`config.mk`:
```
export PLATFORM = ihp-sg13g2
export DESIGN_NAME = note_sequencer
export DESIGN_NICKNAME = d
export VERILOG_FILES = /design/src/rtl/note_sequencer.sv
export SDC_FILE = /design/constraint.sdc
export NUM_CORES = 1
export LEC_CHECK = 0
export ABC_AREA = 1
export BUFFER_PORTS_ARGS = -buffer_cell sg13g2_buf_2
export CORE_MARGIN = 20
export CORE_UTILIZATION = 60
export DETAILED_ROUTE_END_ITERATION = 6
export PLACE_DENSITY_LB_ADDON = 0.12
export SYNTH_ARGS = -nofsm -noshare
export SYNTH_HDL_FRONTEND = slang
export SYNTH_SLANG_ARGS = --single-unit
```
`constraint.sdc`:
```
create_clock -name CLK -period 4.39 [get_ports CLK]
set_clock_uncertainty 0.2 [all_clocks]
set_input_delay 1.0975 -clock CLK [delete_from_list [all_inputs] [get_ports CLK]]
set_output_delay 1.0975 -clock CLK [all_outputs]
set_load 0.005 [all_outputs]
```
`src/rtl/note_sequencer.sv`:
```
// note_sequencer: plays a stream of 16-bit score words as timed notes.
//
// Score word: [15:14] mode, [13:8] tone, [7:0] BPM (mode 11) or [3:0] length.
//   mode 00 NORMAL, 01 STACCATO, 10 SLURRED, 11 tempo command.
// A note of length L lasts 4*L 64th-note ticks. Ticks come from a 32-bit
// accumulator that adds bpm each running cycle and wraps at CLK_HZ*15/4.
//
// Ports:
//   CLK         system clock, rising edge
//   Reset       synchronous active-high reset
//   play        run enable; low pauses a sounding note
//   word_valid  word_data is valid
//   word_data   score word
//   word_ready  a word is accepted this cycle (idle, playing, not in reset)
//   tone        tone index for the tone generator (holds while idle)
//   vol         volume, 0 = silent (registered)
//   bpm         current tempo
//   note_done   one-cycle pulse at the end of each note
//   busy        high while a note is sounding
//
// Build option: define SEQ_DECAY_EN to make the level decay by one per tick
// (floored at 4) instead of staying at VOL_MAX.
module note_sequencer #(
  parameter int unsigned CLK_HZ   = 100000000,
  parameter logic [3:0]  VOL_MAX  = 4'd15,
  parameter logic [7:0]  BPM_INIT = 8'd80
) (
  input  logic        CLK,
  input  logic        Reset,
  input  logic        play,
  input  logic        word_valid,
  input  logic [15:0] word_data,
  output logic        word_ready,
  output logic [5:0]  tone,
  output logic [3:0]  vol,
  output logic [7:0]  bpm,
  output logic        note_done,
  output logic        busy
);

  localparam logic [31:0] Limit = 32'((64'(CLK_HZ) * 64'd15) / 64'd4);

  typedef enum logic {StIdle, StSound} state_e;

  state_e      state_q;
  logic [1:0]  mode_q;
  logic [3:0]  len_q;
  logic [5:0]  ticks_q;
  logic [31:0] acc_q;

  logic [32:0] sum;
  logic        tick;
  logic [31:0] acc_next;
  logic [5:0]  ticks_next;
  logic [3:0]  level_next;
  logic        accept;
  logic [3:0]  word_len;

  // Gate expressed on remaining ticks R = 4L - E:
  // NORMAL E < 4L-1 <=> R > 1; STACCATO E < 2L <=> R > 2L.
  function automatic logic gate_on(input logic [1:0] mode, input logic [3:0] len,
                                   input logic [5:0] ticks);
    logic on;
    case (mode)
      2'b00:   on = (ticks > 6'd1);
      2'b01:   on = (ticks > {1'b0, len, 1'b0});
      default: on = 1'b1;
    endcase
    return on;
  endfunction

  assign word_ready = (state_q == StIdle) && play && !Reset;
  assign accept     = word_valid && word_ready;
  assign word_len   = word_data[3:0];
  assign busy       = (state_q == StSound);

  assign sum        = {1'b0, acc_q} + 33'(bpm);
  assign tick       = (state_q == StSound) && play && (sum >= {1'b0, Limit});
  assign acc_next   = tick ? 32'(sum - {1'b0, Limit}) : sum[31:0];
  assign ticks_next = ticks_q - 6'(tick);

`ifdef SEQ_DECAY_EN
  logic [3:0] level_q;
  assign level_next = (tick && (level_q > 4'd4)) ? level_q - 4'd1 : level_q;
`else
  assign level_next = VOL_MAX;
`endif

  always_ff @(posedge CLK) begin
    if (Reset) begin
      state_q   <= StIdle;
      bpm       <= BPM_INIT;
      tone      <= 6'd0;
      vol       <= 4'd0;
      note_done <= 1'b0;
      acc_q     <= 32'd0;
      ticks_q   <= 6'd0;
      mode_q    <= 2'b00;
      len_q     <= 4'd0;
`ifdef SEQ_DECAY_EN
      level_q   <= VOL_MAX;
`endif
    end else begin
      note_done <= 1'b0;
      unique case (state_q)
        StIdle: begin
          vol <= 4'd0;
          if (accept) begin
            if (word_data[15:14] == 2'b11) begin
              if (word_data[7:0] != 8'd0) bpm <= word_data[7:0];
            end else if (word_len != 4'd0) begin
              tone    <= word_data[13:8];
              mode_q  <= word_data[15:14];
              len_q   <= word_len;
              ticks_q <= {word_len, 2'b00};
              acc_q   <= 32'd0;
              state_q <= StSound;
              // Every mode gates on at E = 0; a rest stays silent.
              vol     <= (word_data[13:8] != 6'd0) ? VOL_MAX : 4'd0;
`ifdef SEQ_DECAY_EN
              level_q <= VOL_MAX;
`endif
            end
          end
        end
        StSound: begin
          if (play) begin
            acc_q   <= acc_next;
            ticks_q <= ticks_next;
`ifdef SEQ_DECAY_EN
            level_q <= level_next;
`endif
            if (tick && (ticks_q == 6'd1)) begin
              state_q   <= StIdle;
              note_done <= 1'b1;
              vol       <= 4'd0;
            end else begin
              vol <= ((tone != 6'd0) && gate_on(mode_q, len_q, ticks_next)) ?
                     level_next : 4'd0;
            end
          end else begin
            vol <= 4'd0;
          end
        end
        default: state_q <= StIdle;
      endcase
    end
  end

endmodule
```
======== Word level (Yosys, flattened, before mapping) ========
Index checks and enable logic that the tools add are counted.
cells by class
  mux-type cells .......................... 31
  reduce and logical (&&, ||, !) cells .... 17
  $add $sub $neg .......................... 3
  bitwise logic cells ..................... 3
  equal/unequal tests ..................... 7
  order comparisons ....................... 3
operators by type and width
  operator                  count
  $mux W32                  5
  $pmux W32 S2              1
  $add A32 B8 Y33           1
  $ge A33 B29 Y1 const B    1
  $sub A32 B29 Y32 const B  1
  $mux W4                   7
  $mux W6                   4
  $pmux W6 S2               1
  $reduce_and A4 Y1         3
  $reduce_bool A6 Y1        2
  $mux W1                   10
  $pmux W4 S2               1
  $reduce_bool A8 Y1        1
  $logic_and A1 B1 Y1       7
  $eq A6 B1 Y1 const B      1
  $gt A6 B1 Y1 const B      1
  $gt A6 B5 Y1              1
  $ne A2 B2 Y1 const B      3
  $sub A6 B1 Y6             1
  $pmux W1 S2               2
  $reduce_bool A4 Y1        1
  $not A1 Y1                3
  $reduce_or A3 Y1          1
  $eq A2 B1 Y1 const B      1
  other kinds (4)           4
word-level totals
  logic and storage cells ................. 73
  bits of input ports ..................... 20
  bits in registers ....................... 64

======== Depth between registers and ports, before layout ========
Gate-level depths: netlist of run 1.
  depth in word-level cells ............... 15
  depth in mapped cells ................... 37

======== Worst setup path after synthesis of run 1 ========
OpenSTA, ideal clock, no wires.
  kind .................................... register -> register
  start point ............................. register bpm[1]
  end point ............................... register acc_q[31]
  cell stages (with the launch flop) ...... 26
  setup slack ............................. 1,272 ps
  data required time ...................... 4,065 ps
  buffers on the path ..................... 2
  library setup time ...................... 125 ps
  data arrival time ....................... 2,794 ps
  cells stage by stage .................... dfrbpq_1 > xor2_1 > nand2_2 > nand2_2 > nand3_1 > nand2_2 > nand3_1 > nand3_1 > buf_4 > nand4_1 > nor3_2 > nand4_1 > nor2_1 > nand2_1 > xnor2_1 > nand2_1 > nor3_2 > nand2_2 > nand2_2 > nand2_2 > buf_8 > inv_8 > nand4_1 > o21ai_1 > nand3b_1 > a21oi_2
between the ends
  longest elaborated chain between the ends .. 6
ends and longest elaborated chain
  item                    line  text
  from (decl)             36    output logic [7:0] bpm,
  from (signal assigned)  110   if (word_data[7:0] != 8'd0) bpm <= word_data[7:0];
  $add A32 B8 Y33 (*)     77    assign sum = {1'b0, acc_q} + 33'(bpm);
  $ge A33 B29 Y1          78    assign tick = (state_q == StSound) && play && (sum >= {1'b0, Limit});
  $logic_and A1 B1 Y1     78
  $mux W32 (*)            79    assign acc_next = tick ? 32'(sum - {1'b0, Limit}) : sum[31:0];
  $mux W32 (*)            127   if (play) begin
  $pmux W32 S2 (*)        105   unique case (state_q)
  to (signal assigned)    128   acc_q <= acc_next;
  to (decl)               49    logic [31:0] acc_q;
Mark *: on every way between the ends. The rest lies on a longest branch, timed or not. The select of a mux whose other input is x is not followed.
A chain may end at the register's enable or synchronous reset.

======== Worst setup path in the final report of run 1 ========
  start point ............................. register bpm[0]
  end point ............................... register acc_q[31]
The elaborated chain is that of the path after synthesis.

==> metrics.txt, run 1 <==
Req. time, crit path 4390 ps; total negative setup slack 0 ps; LEAKAGE 235 nW; worst vdd ir 7900 µV; drt pass-1 iters 4; Tot Pwr 1.26 mW; library cells used by synthesis 34; sequential area share after synthesis 41.2%; Synth Register Bits 61; Critical Path Fanout Max 8; GR Layer Usage Metal2 23.4%; Syn Area/Cell 13.2 µm²; Metal3 WL 5620 µm; core area 11600 µm²; fillcell total 575; antenna violations before repair 0; CP endpoint kind register; fin crit share 88.8%; Worst-path clk slew 30 ps; outcome complete, but fails checks; Die Span X 150 µm; die height 150 µm; Routed WL per cell 20.7 µm; CTS tree built; worst skew pair latency 330 ps; max-cap violation count 0; largest net degree at the start of global routing 17; startpoint types register; Most Used Layer, Global Route Metal2; first-pass GRT wire length 22400 µm; Metal4 Use GR 0.583%; Setup CP Type register to register; Synth Flop Type dfrbpq_1; Post-Route WL 13900 µm; Final Max Tran Viols 0; CP top delay family simple AND/OR/NAND/NOR gates; post-route Metal2 wirelength 7290 µm; Final ANT Viol Nets 0; Synth area leader dfrbpq_1; Metal4 wire length 956 µm; Ant. Diodes 0; most numerous cell in the Yosys netlist nand2_1; Starting Density 62.7%; DRT iter0 DRCs 275; max-fanout violation count 1; Clk Tree Root Cell buf_4; H-Tree Level Count 4; synth top area cells dfrbpq_1, nand2_1, a21oi_1; max_slew headroom 86.2%; Fin. Hold Viols 0; Crit-path slowest cell nand4_1; # nets final 691; routed via count 3930; Well Taps 0; post-synthesis cell count 550; Clock Tree Buf Depth 2; die area 22500 µm²; PortBufs 40; power per cell area 150 nW/µm²; clock sink count 61; violations in the final reports max-fanout violations; Cell Area, Synth 7260 µm²; Ys Warns 1; vias in the first global route 3725; Hold Path Class register to register; Critical Path Most Common Cell nand2_2; fmax 0.256 GHz; final setup fails 0; # IOs 41; Metal3 usage 12.7%; largest stage delay on the critical path 280 ps; Min Clock Period, post-route 3900 ps; DRC 0; Routability Congestion 0.537; RSZ-0062 raised after global routing no; most instantiated cells after synthesis nand2_1, a21oi_1, dfrbpq_1, inv_1, o21ai_1; CP bufs+invs 3; cts bufs inserted 17; grt ovf 0; fraction of layout cells with a size suffix above 1 12.8%; Rows 28; Post-DP HPWL 10900 µm; post-DR vias/cell 5.85; worst-margin pin slew 347 ps; post-CTS resize count 0; area grow syn2layout 16.0%; Total GRT Usage 8.85%; Synth top area share 41.2%; WP data arrival 3900 ps
-- worst register-to-register path: cells and delay by family, from the launching register on --
family | cells | stage delay [ps]
buffers and inverters | 3 | 340
DFF | 1 | 220
xor gates and xnor gates | 1 | 100
and+or+nand+nor | 19 | 2660
AOI/OAI and AO/OA | 2 | 250
-- placed cells by master, fill, tap and decap left out, drive strengths merged, types with 3 or more instances in the layout --
cell	count
nand2	126
buf	84
a21oi	74
inv	66
dfrbpq	61
tiehi	61
o21ai	45
nor2	45
nand3	26
xnor2	19
nand2b	9
nor3	9
nand4	8
nor2b	7
nor4	7
xor2	6
nand3b	5
a221oi	5
and3	3
-- through the flow --
step / hold slack [ps] / std cells / instance area [µm²] / worst slack (ps) / util (%)
floorplan: 64.6 / 610 / 7690 / 1270 / -
global placement: 77.4 / 649 / 7990 / 696 / 69.0
detailed placement: 93.1 / 649 / 7990 / 503 / 69.0
CTS: 103 / 669 / 8400 / 456 / 72.5
global route: 124 / 672 / 8420 / 52.7 / 72.7
finish: 99.8 / 672 / 8420 / 490 / 72.7
-- flip-flops by register name, summed over array words and instances (netlist names) --
| name | flops |
|---|---|
| busy | 1 |
| len_q | 4 |
| vol | 1 |
| tone | 6 |
| note_done | 1 |
| acc_q | 32 |
| mode_q | 2 |
| ticks_q | 6 |
| bpm | 8 |
-- final timing paths --
check	start	endpoint	slack, ps	cells after the start
worst min-delay path	tone[3]$_SDFFE_PP0P_	tone[3]$_SDFFE_PP0P_	100	2
worst min register to register	tone[3]$_SDFFE_PP0P_	tone[3]$_SDFFE_PP0P_	100	2
worst max-delay path	bpm[0]$_SDFFE_PP0P_	acc_q[31]$_SDFFE_PP0P_	490	25
worst max register to register	bpm[0]$_SDFFE_PP0P_	acc_q[31]$_SDFFE_PP0P_	490	25
-- cell families after synthesis --
kind of cell	Yosys count	synth area share, %
AND/OR/NAND/NOR	247	28.8
other	1	0.100
XOR/XNOR	25	5.00
AO/OA/AOI/OAI	128	16.7
flip-flops	61	41.2
buffers and inverters	88	8.25
-- per-layer routing --
layer	vias to the layer above	part of all wire, %
Metal5	-	0.34
Metal3	196	40
Metal2	1693	52
Metal4	6	6.9
Metal1	2035	-
-- power breakdown --
| group | switching, mW | internal [mW] |
|---|---|---|
| combinational | 0.0415 | 0.0209 |
| clock | 0.156 | 0.276 |
| sequential | 0.00602 | 0.762 |
-- cell type report --
| type | count | area [µm²] | share of cell area, % |
|---|---|---|---|
| sequential | 61 | 2990 | 35.5 |
| inverter | 63 | 357 | 4.24 |
| clock inverter | 3 | 16.3 | 0.194 |
| clock buffer | 17 | 392 | 4.65 |
| tie | 61 | 443 | 5.26 |
| multi-input combinational | 400 | 3670 | 43.5 |
| timing repair buffer | 67 | 561 | 6.66 |
-- repair_timing --
item / in CTS / in global routing
hold buffers: 0 / 0
setup endpoints to repair: 0 / 1
setup buffers: 0 / 3
(Power assumes the default switching activity.)
==> run 2: changes to the inputs <==
Settings changed: CTS_BUF_LIST from default to sg13g2_buf_16, SKIP_CTS_REPAIR_TIMING from default to 1.
==> metrics.txt, run 2 (synthesis gave the netlist of run 1 again) <==
Biggest register acc_q (unchanged); first-pass GRT wire length 23000 µm (was 22400 µm); Total GRT Usage 9.07% (was 8.85%); DP Area 7990 µm² (unchanged); HP Start len_q[2]$_SDFFE_PP0P_ (was tone[3]$_SDFFE_PP0P_); Starting Density 62.7% (unchanged); WP data arrival 3790 ps (was 3900 ps); Final Max Tran Viols 0 (unchanged); fin area 8780 µm² (was 8420 µm²); drt pass-1 iters 4 (unchanged); worst vdd ir 15600 µV (was 7900 µV); vias in the first global route 3706 (was 3725); # nets final 688 (was 691); RSZ-0062 raised after global routing no (unchanged); Clock Tree Buf Depth 2 (unchanged); routed via count 3871 (was 3930); CTS tree built (unchanged); max_slew headroom 87.1% (was 86.2%); hold worst-path end len_q[2]$_SDFFE_PP0P_ (was tone[3]$_SDFFE_PP0P_); Rows 28 (unchanged); max-fanout violation count 1 (unchanged); Well Taps 0 (unchanged); Register-to-Register Setup Slack 480 ps (was 490 ps); commonest non-fill, non-tap cells in the layout nand2_1, a21oi_1, inv_1 (unchanged); Largest regs acc_q (32), bpm (8) (unchanged); worst reg2reg path endpoint acc_q[22]$_SDFFE_PP0P_ (was acc_q[31]$_SDFFE_PP0P_); fillcell total 540 (was 575); antenna violations before repair 0 (unchanged); PortBufs 40 (unchanged); CP endpoint kind register (unchanged); largest net degree at the start of global routing 17 (unchanged); die height 150 µm (unchanged); Worst-path clk slew 20 ps (was 30 ps); LEAKAGE 226 nW (was 235 nW); worst-margin pin slew 324 ps (was 347 ps); cells on worst reg2reg path 24 (was 25); Routability Congestion 0.537 (unchanged); worst r2r src bpm[1]$_SDFFE_PP0P_ (was bpm[0]$_SDFFE_PP0P_); Req. time, crit path 4270 ps (was 4390 ps); power per cell area 182 nW/µm² (was 150 nW/µm²); startpoint types register (unchanged); max-cap violation count 0 (unchanged); grt ovf 0 (unchanged); DRC 0 (unchanged); H-Tree Level Count 4 (unchanged); worst skew pair latency 210 ps (was 330 ps); WHS Path Cells 2 (unchanged); fmax 0.256 GHz (about the same); Min Clock Period, post-route 3910 ps (was 3900 ps); post-DR vias/cell 5.79 (was 5.85); Final ANT Viol Nets 0 (unchanged); post-route Metal2 wirelength 7690 µm (was 7290 µm); Metal3 WL 5670 µm (was 5620 µm); die area 22500 µm² (unchanged); fraction of layout cells with a size suffix above 1 12.7% (was 12.8%); violations in the final reports max-fanout violations (unchanged); # IOs 41 (unchanged); outcome complete, but fails checks (unchanged); fin crit share 89.1% (was 88.8%); Ant. Diodes 0 (unchanged); clock sink count 61 (unchanged); Die Span X 150 µm (unchanged); Hold Path Class register to register (unchanged); Fin. Hold Viols 0 (unchanged); max reg flops 32 (unchanged); Critical Path Fanout Max 8 (unchanged); Routed WL per cell 21.2 µm (was 20.7 µm); core area 11600 µm² (unchanged); Clk Tree Root Cell buf_16 (was buf_4); Metal4 wire length 791 µm (was 956 µm); final setup fails 0 (unchanged); total negative setup slack 0 ps (unchanged); area grow syn2layout 20.9% (was 16.0%); cts bufs inserted 17 (unchanged); Post-DP HPWL 10900 µm (unchanged); Post-Route WL 14200 µm (was 13900 µm); DRT iter0 DRCs 262 (was 275); most common cell after layout, fill and taps aside nand2_1 (unchanged); Setup CP Type register to register (unchanged)
[run 2: cell types whose count changed in the layout (fill, tap and decap cells not counted), sizes merged]
cell	before	now
buf	84	81
[run 2: metrics by stage]
step           instances  utilization, %  setup WS (ps)  hold slack [ps]  total power, mW
2_1_floorplan        610               -           1270             64.6            0.812
4_1_cts              669            75.8            483              100             1.61
6_report             669            75.8            479             98.9             1.60
3_3_place_gp         649            69.0            696             77.4            0.836
3_5_place_dp         649            69.0            503             93.1            0.837
5_1_grt              669            75.8           23.2              121             1.64
[run 2: how the worst max path moves through the flow]
| stage | end | cells after the start | start |
|---|---|---|---|
| floorplan | acc_q[31]$_SDFFE_PP0P_ | 25 | bpm[1]$_SDFFE_PP0P_ |
| global placement | acc_q[29]$_SDFFE_PP0P_ | 24 | bpm[1]$_SDFFE_PP0P_ |
| detailed placement | acc_q[22]$_SDFFE_PP0P_ | 24 | bpm[1]$_SDFFE_PP0P_ |
| CTS | acc_q[31]$_SDFFE_PP0P_ | 23 | bpm[0]$_SDFFE_PP0P_ |
| global route | acc_q[31]$_SDFFE_PP0P_ | 23 | bpm[0]$_SDFFE_PP0P_ |
| finish | acc_q[22]$_SDFFE_PP0P_ | 24 | bpm[1]$_SDFFE_PP0P_ |
[run 2: metal layers]
| metal | part of all wire [%] | up-vias | track usage (%) |
|---|---|---|---|
| Metal1 | - | 2024 | - |
| Metal2 | 54 | 1684 | 24.5 |
| Metal3 | 40 | 161 | 12.9 |
| Metal4 | 5.6 | 2 | 0.354 |
| Metal5 | 0.028 | - | 0 |
[run 2: power by group]
part	internal (mW)	switching, mW	total (mW)
Sequential	0.764	0.00603	0.770
Combinational	0.0209	0.0418	0.0627
Clock	0.559	0.206	0.765
Total	1.34	0.253	1.60
[run 2: layout make-up]
class / count / area, µm² / area share [%]
multi-input combinational: 400 / 3670 / 41.8
inverter: 63 / 357 / 4.07
sequential: 61 / 2990 / 34.0
tie: 61 / 443 / 5.04
clock buffer: 17 / 771 / 8.78
clock inverter: 3 / 16.3 / 0.186
timing repair buffer: 64 / 537 / 6.12
[run 2: critical path, stage by stage, from the launching register on]
cell and delay, ps:
dfrbpq_1 210, xor2_1 160, nand2_2 100, nand2_2 50, nand3_1 130, nand2_2 70, nand3_1 130, nand3_1 170
nand4_1 260, nor3_2 210, nand4_1 310, nor4_2 190, nand4_1 310, nand2_2 90, nand2_1 70, nor2_2 60
nand2_2 160, nand2_2 70, buf_1 250, inv_8 60, buf_1 150, nand2_1 90, xnor2_1 100, nand2_1 60
a21oi_1 80
==> run 3: changes to the inputs <==
Settings changed: SETUP_SLACK_MARGIN from default to 0.5.
==> metrics.txt, run 3 (synthesis gave the netlist of run 1 again) <==
fraction of layout cells with a size suffix above 1 13.5% (was 12.7%); worst setup margin 809 ps (was 479 ps); WHS 98.9 ps (about the same); Starting Density 62.7% (unchanged); most common cell after layout, fill and taps aside nand2_1 (unchanged); fin crit share 81.6% (was 89.1%); Rows 28 (unchanged); Min Clock Period, post-route 3580 ps (was 3910 ps); worst r2r src bpm[1]$_SDFFE_PP0P_ (unchanged); worst-margin pin slew 315 ps (was 324 ps); Fin. Hold Viols 0 (unchanged); Req. time, crit path 4270 ps (about the same); Post-DP HPWL 10900 µm (unchanged); Routed WL per cell 21.2 µm (about the same); RSZ-0062 raised after global routing no (unchanged); multi-input logic area 3670 µm² (unchanged); max_slew headroom 87.4% (was 87.1%); CTS tree built (unchanged); post-DR vias/cell 5.72 (was 5.79); total negative setup slack 0 ps (unchanged); LEAKAGE 222 nW (was 226 nW); antenna violations before repair 0 (unchanged); Die Span X 150 µm (unchanged); core area 11600 µm² (unchanged); Tot Pwr 1.60 mW (about the same); Largest regs acc_q (32), bpm (8) (unchanged); cells on worst reg2reg path 26 (was 24); # IOs 41 (unchanged); die area 22500 µm² (unchanged); Critical Path Fanout Max 8 (unchanged); CP startpoint bpm[1]$_SDFFE_PP0P_ (unchanged); Top Layer Used Metal4 (was Metal5); WP data arrival 3460 ps (was 3790 ps); Total GRT Usage 9.07% (unchanged); Setup CP Type register to register (unchanged); max-cap violation count 0 (unchanged); # nets final 699 (was 688); Ant. Diodes 0 (unchanged); register area 2990 µm² (unchanged); grt ovf 0 (unchanged); DP Area 7990 µm² (unchanged); cts bufs inserted 17 (unchanged); die height 150 µm (unchanged); violations in the final reports max-fanout violations (unchanged); max reg flops 32 (unchanged); startpoint types register (unchanged); Place WS 503 ps (unchanged); fillcell total 530 (was 540); Worst-path clk slew 20 ps (about the same); Metal3 WL 5790 µm (was 5670 µm); clock sink count 61 (unchanged); outcome complete, but fails checks (unchanged); Clk Tree Root Cell buf_16 (unchanged); Hold Path Class register to register (unchanged); largest net degree at the start of global routing 17 (unchanged); CP endpoint kind register (unchanged); drt pass-1 iters 4 (unchanged); Metal4 wire length 941 µm (was 791 µm); post-route Metal2 wirelength 7690 µm (about the same); Final ANT Viol Nets 0 (unchanged); Register-to-Register Setup Slack 810 ps (was 480 ps); DRT iter0 DRCs 326 (was 262); routed via count 3889 (was 3871); Clock Tree Buf Depth 2 (unchanged); fmax 0.279 GHz (was 0.256 GHz); worst reg2reg path endpoint acc_q[31]$_SDFFE_PP0P_ (was acc_q[22]$_SDFFE_PP0P_); H-Tree Level Count 4 (unchanged); commonest non-fill, non-tap cells in the layout nand2_1, a21oi_1, inv_1 (unchanged); Routability Congestion 0.537 (unchanged); area grow syn2layout 22.3% (was 20.9%); final setup fails 0 (unchanged); fin area 8880 µm² (was 8780 µm²); placed cell count 649 (unchanged); vias in the first global route 3706 (unchanged); PortBufs 40 (unchanged); max-fanout violation count 1 (unchanged); Final Non-Filler Cells 680 (was 669); worst skew pair latency 220 ps (was 210 ps); worst vdd ir 15600 µV (about the same); Final Util 76.7% (was 75.8%); Post-Route WL 14400 µm (was 14200 µm); Setup crit end acc_q[31]$_SDFFE_PP0P_ (was acc_q[22]$_SDFFE_PP0P_); first-pass GRT wire length 23000 µm (unchanged); Biggest register acc_q (unchanged); Well Taps 0 (unchanged); power per cell area 180 nW/µm² (was 182 nW/µm²); DRC 0 (unchanged); Final Max Tran Viols 0 (unchanged)
==> run 3: cell count changes in the layout (fill, tap and decap cells not counted), sizes merged <==
| cell | before | now |
|---|---|---|
| buf | 81 | 92 |
==> run 3: layer usage <==
layer   vias up  global-route usage [%]
Metal5        -                       0
Metal1     2048                       -
Metal2     1687                    24.5
Metal3      154                    12.9
Metal4        0                   0.354
==> run 3: cell type report <==
cell class / instances / share of cell area, %
inverter: 63 / 4.02
timing repair buffer: 75 / 7.21
tie: 61 / 4.98
sequential: 61 / 33.6
clock buffer: 17 / 8.68
clock inverter: 3 / 0.184
multi-input combinational: 400 / 41.3
==> run 3: worst max-delay path: stages, from the launching register on <==
cell and delay, ps:
dfrbpq_1 210, xor2_1 160, nand2_2 100, nand2_2 50, nand3_1 130, nand2_2 70, nand3_1 130, nand3_1 110
nand4_1 120, buf_2 120, nor3_2 170, nand4_1 230, buf_2 140, nor3_2 140, nand2_2 70, xnor2_1 150
nor3_2 130, nand2_2 90, nand2_2 110, nand2_2 90, buf_4 130, inv_8 40, nand4_1 180, buf_1 120
nor3_1 80, nand3b_1 100, a21oi_2 60
==> run 3: power by group <==
part | internal (mW) | switching [mW]
registers | 0.764 | 0.00608
logic | 0.0211 | 0.0421
clock network | 0.559 | 0.206
total | 1.34 | 0.254
==> run 3: worst min path at each step <==
stage                                      from  cells after the start                     to  slack [ps]
after floorplan           acc_q[0]$_SDFFE_PP0P_                      2  acc_q[0]$_SDFFE_PP0P_          60
after global placement    acc_q[0]$_SDFFE_PP0P_                      2  acc_q[0]$_SDFFE_PP0P_          80
after detailed placement   tone[4]$_SDFFE_PP0P_                      2   tone[4]$_SDFFE_PP0P_          90
after CTS                  tone[4]$_SDFFE_PP0P_                      2   tone[4]$_SDFFE_PP0P_         100
after global routing       tone[1]$_SDFFE_PP0P_                      2   tone[1]$_SDFFE_PP0P_         120
final                     len_q[2]$_SDFFE_PP0P_                      2  len_q[2]$_SDFFE_PP0P_         100
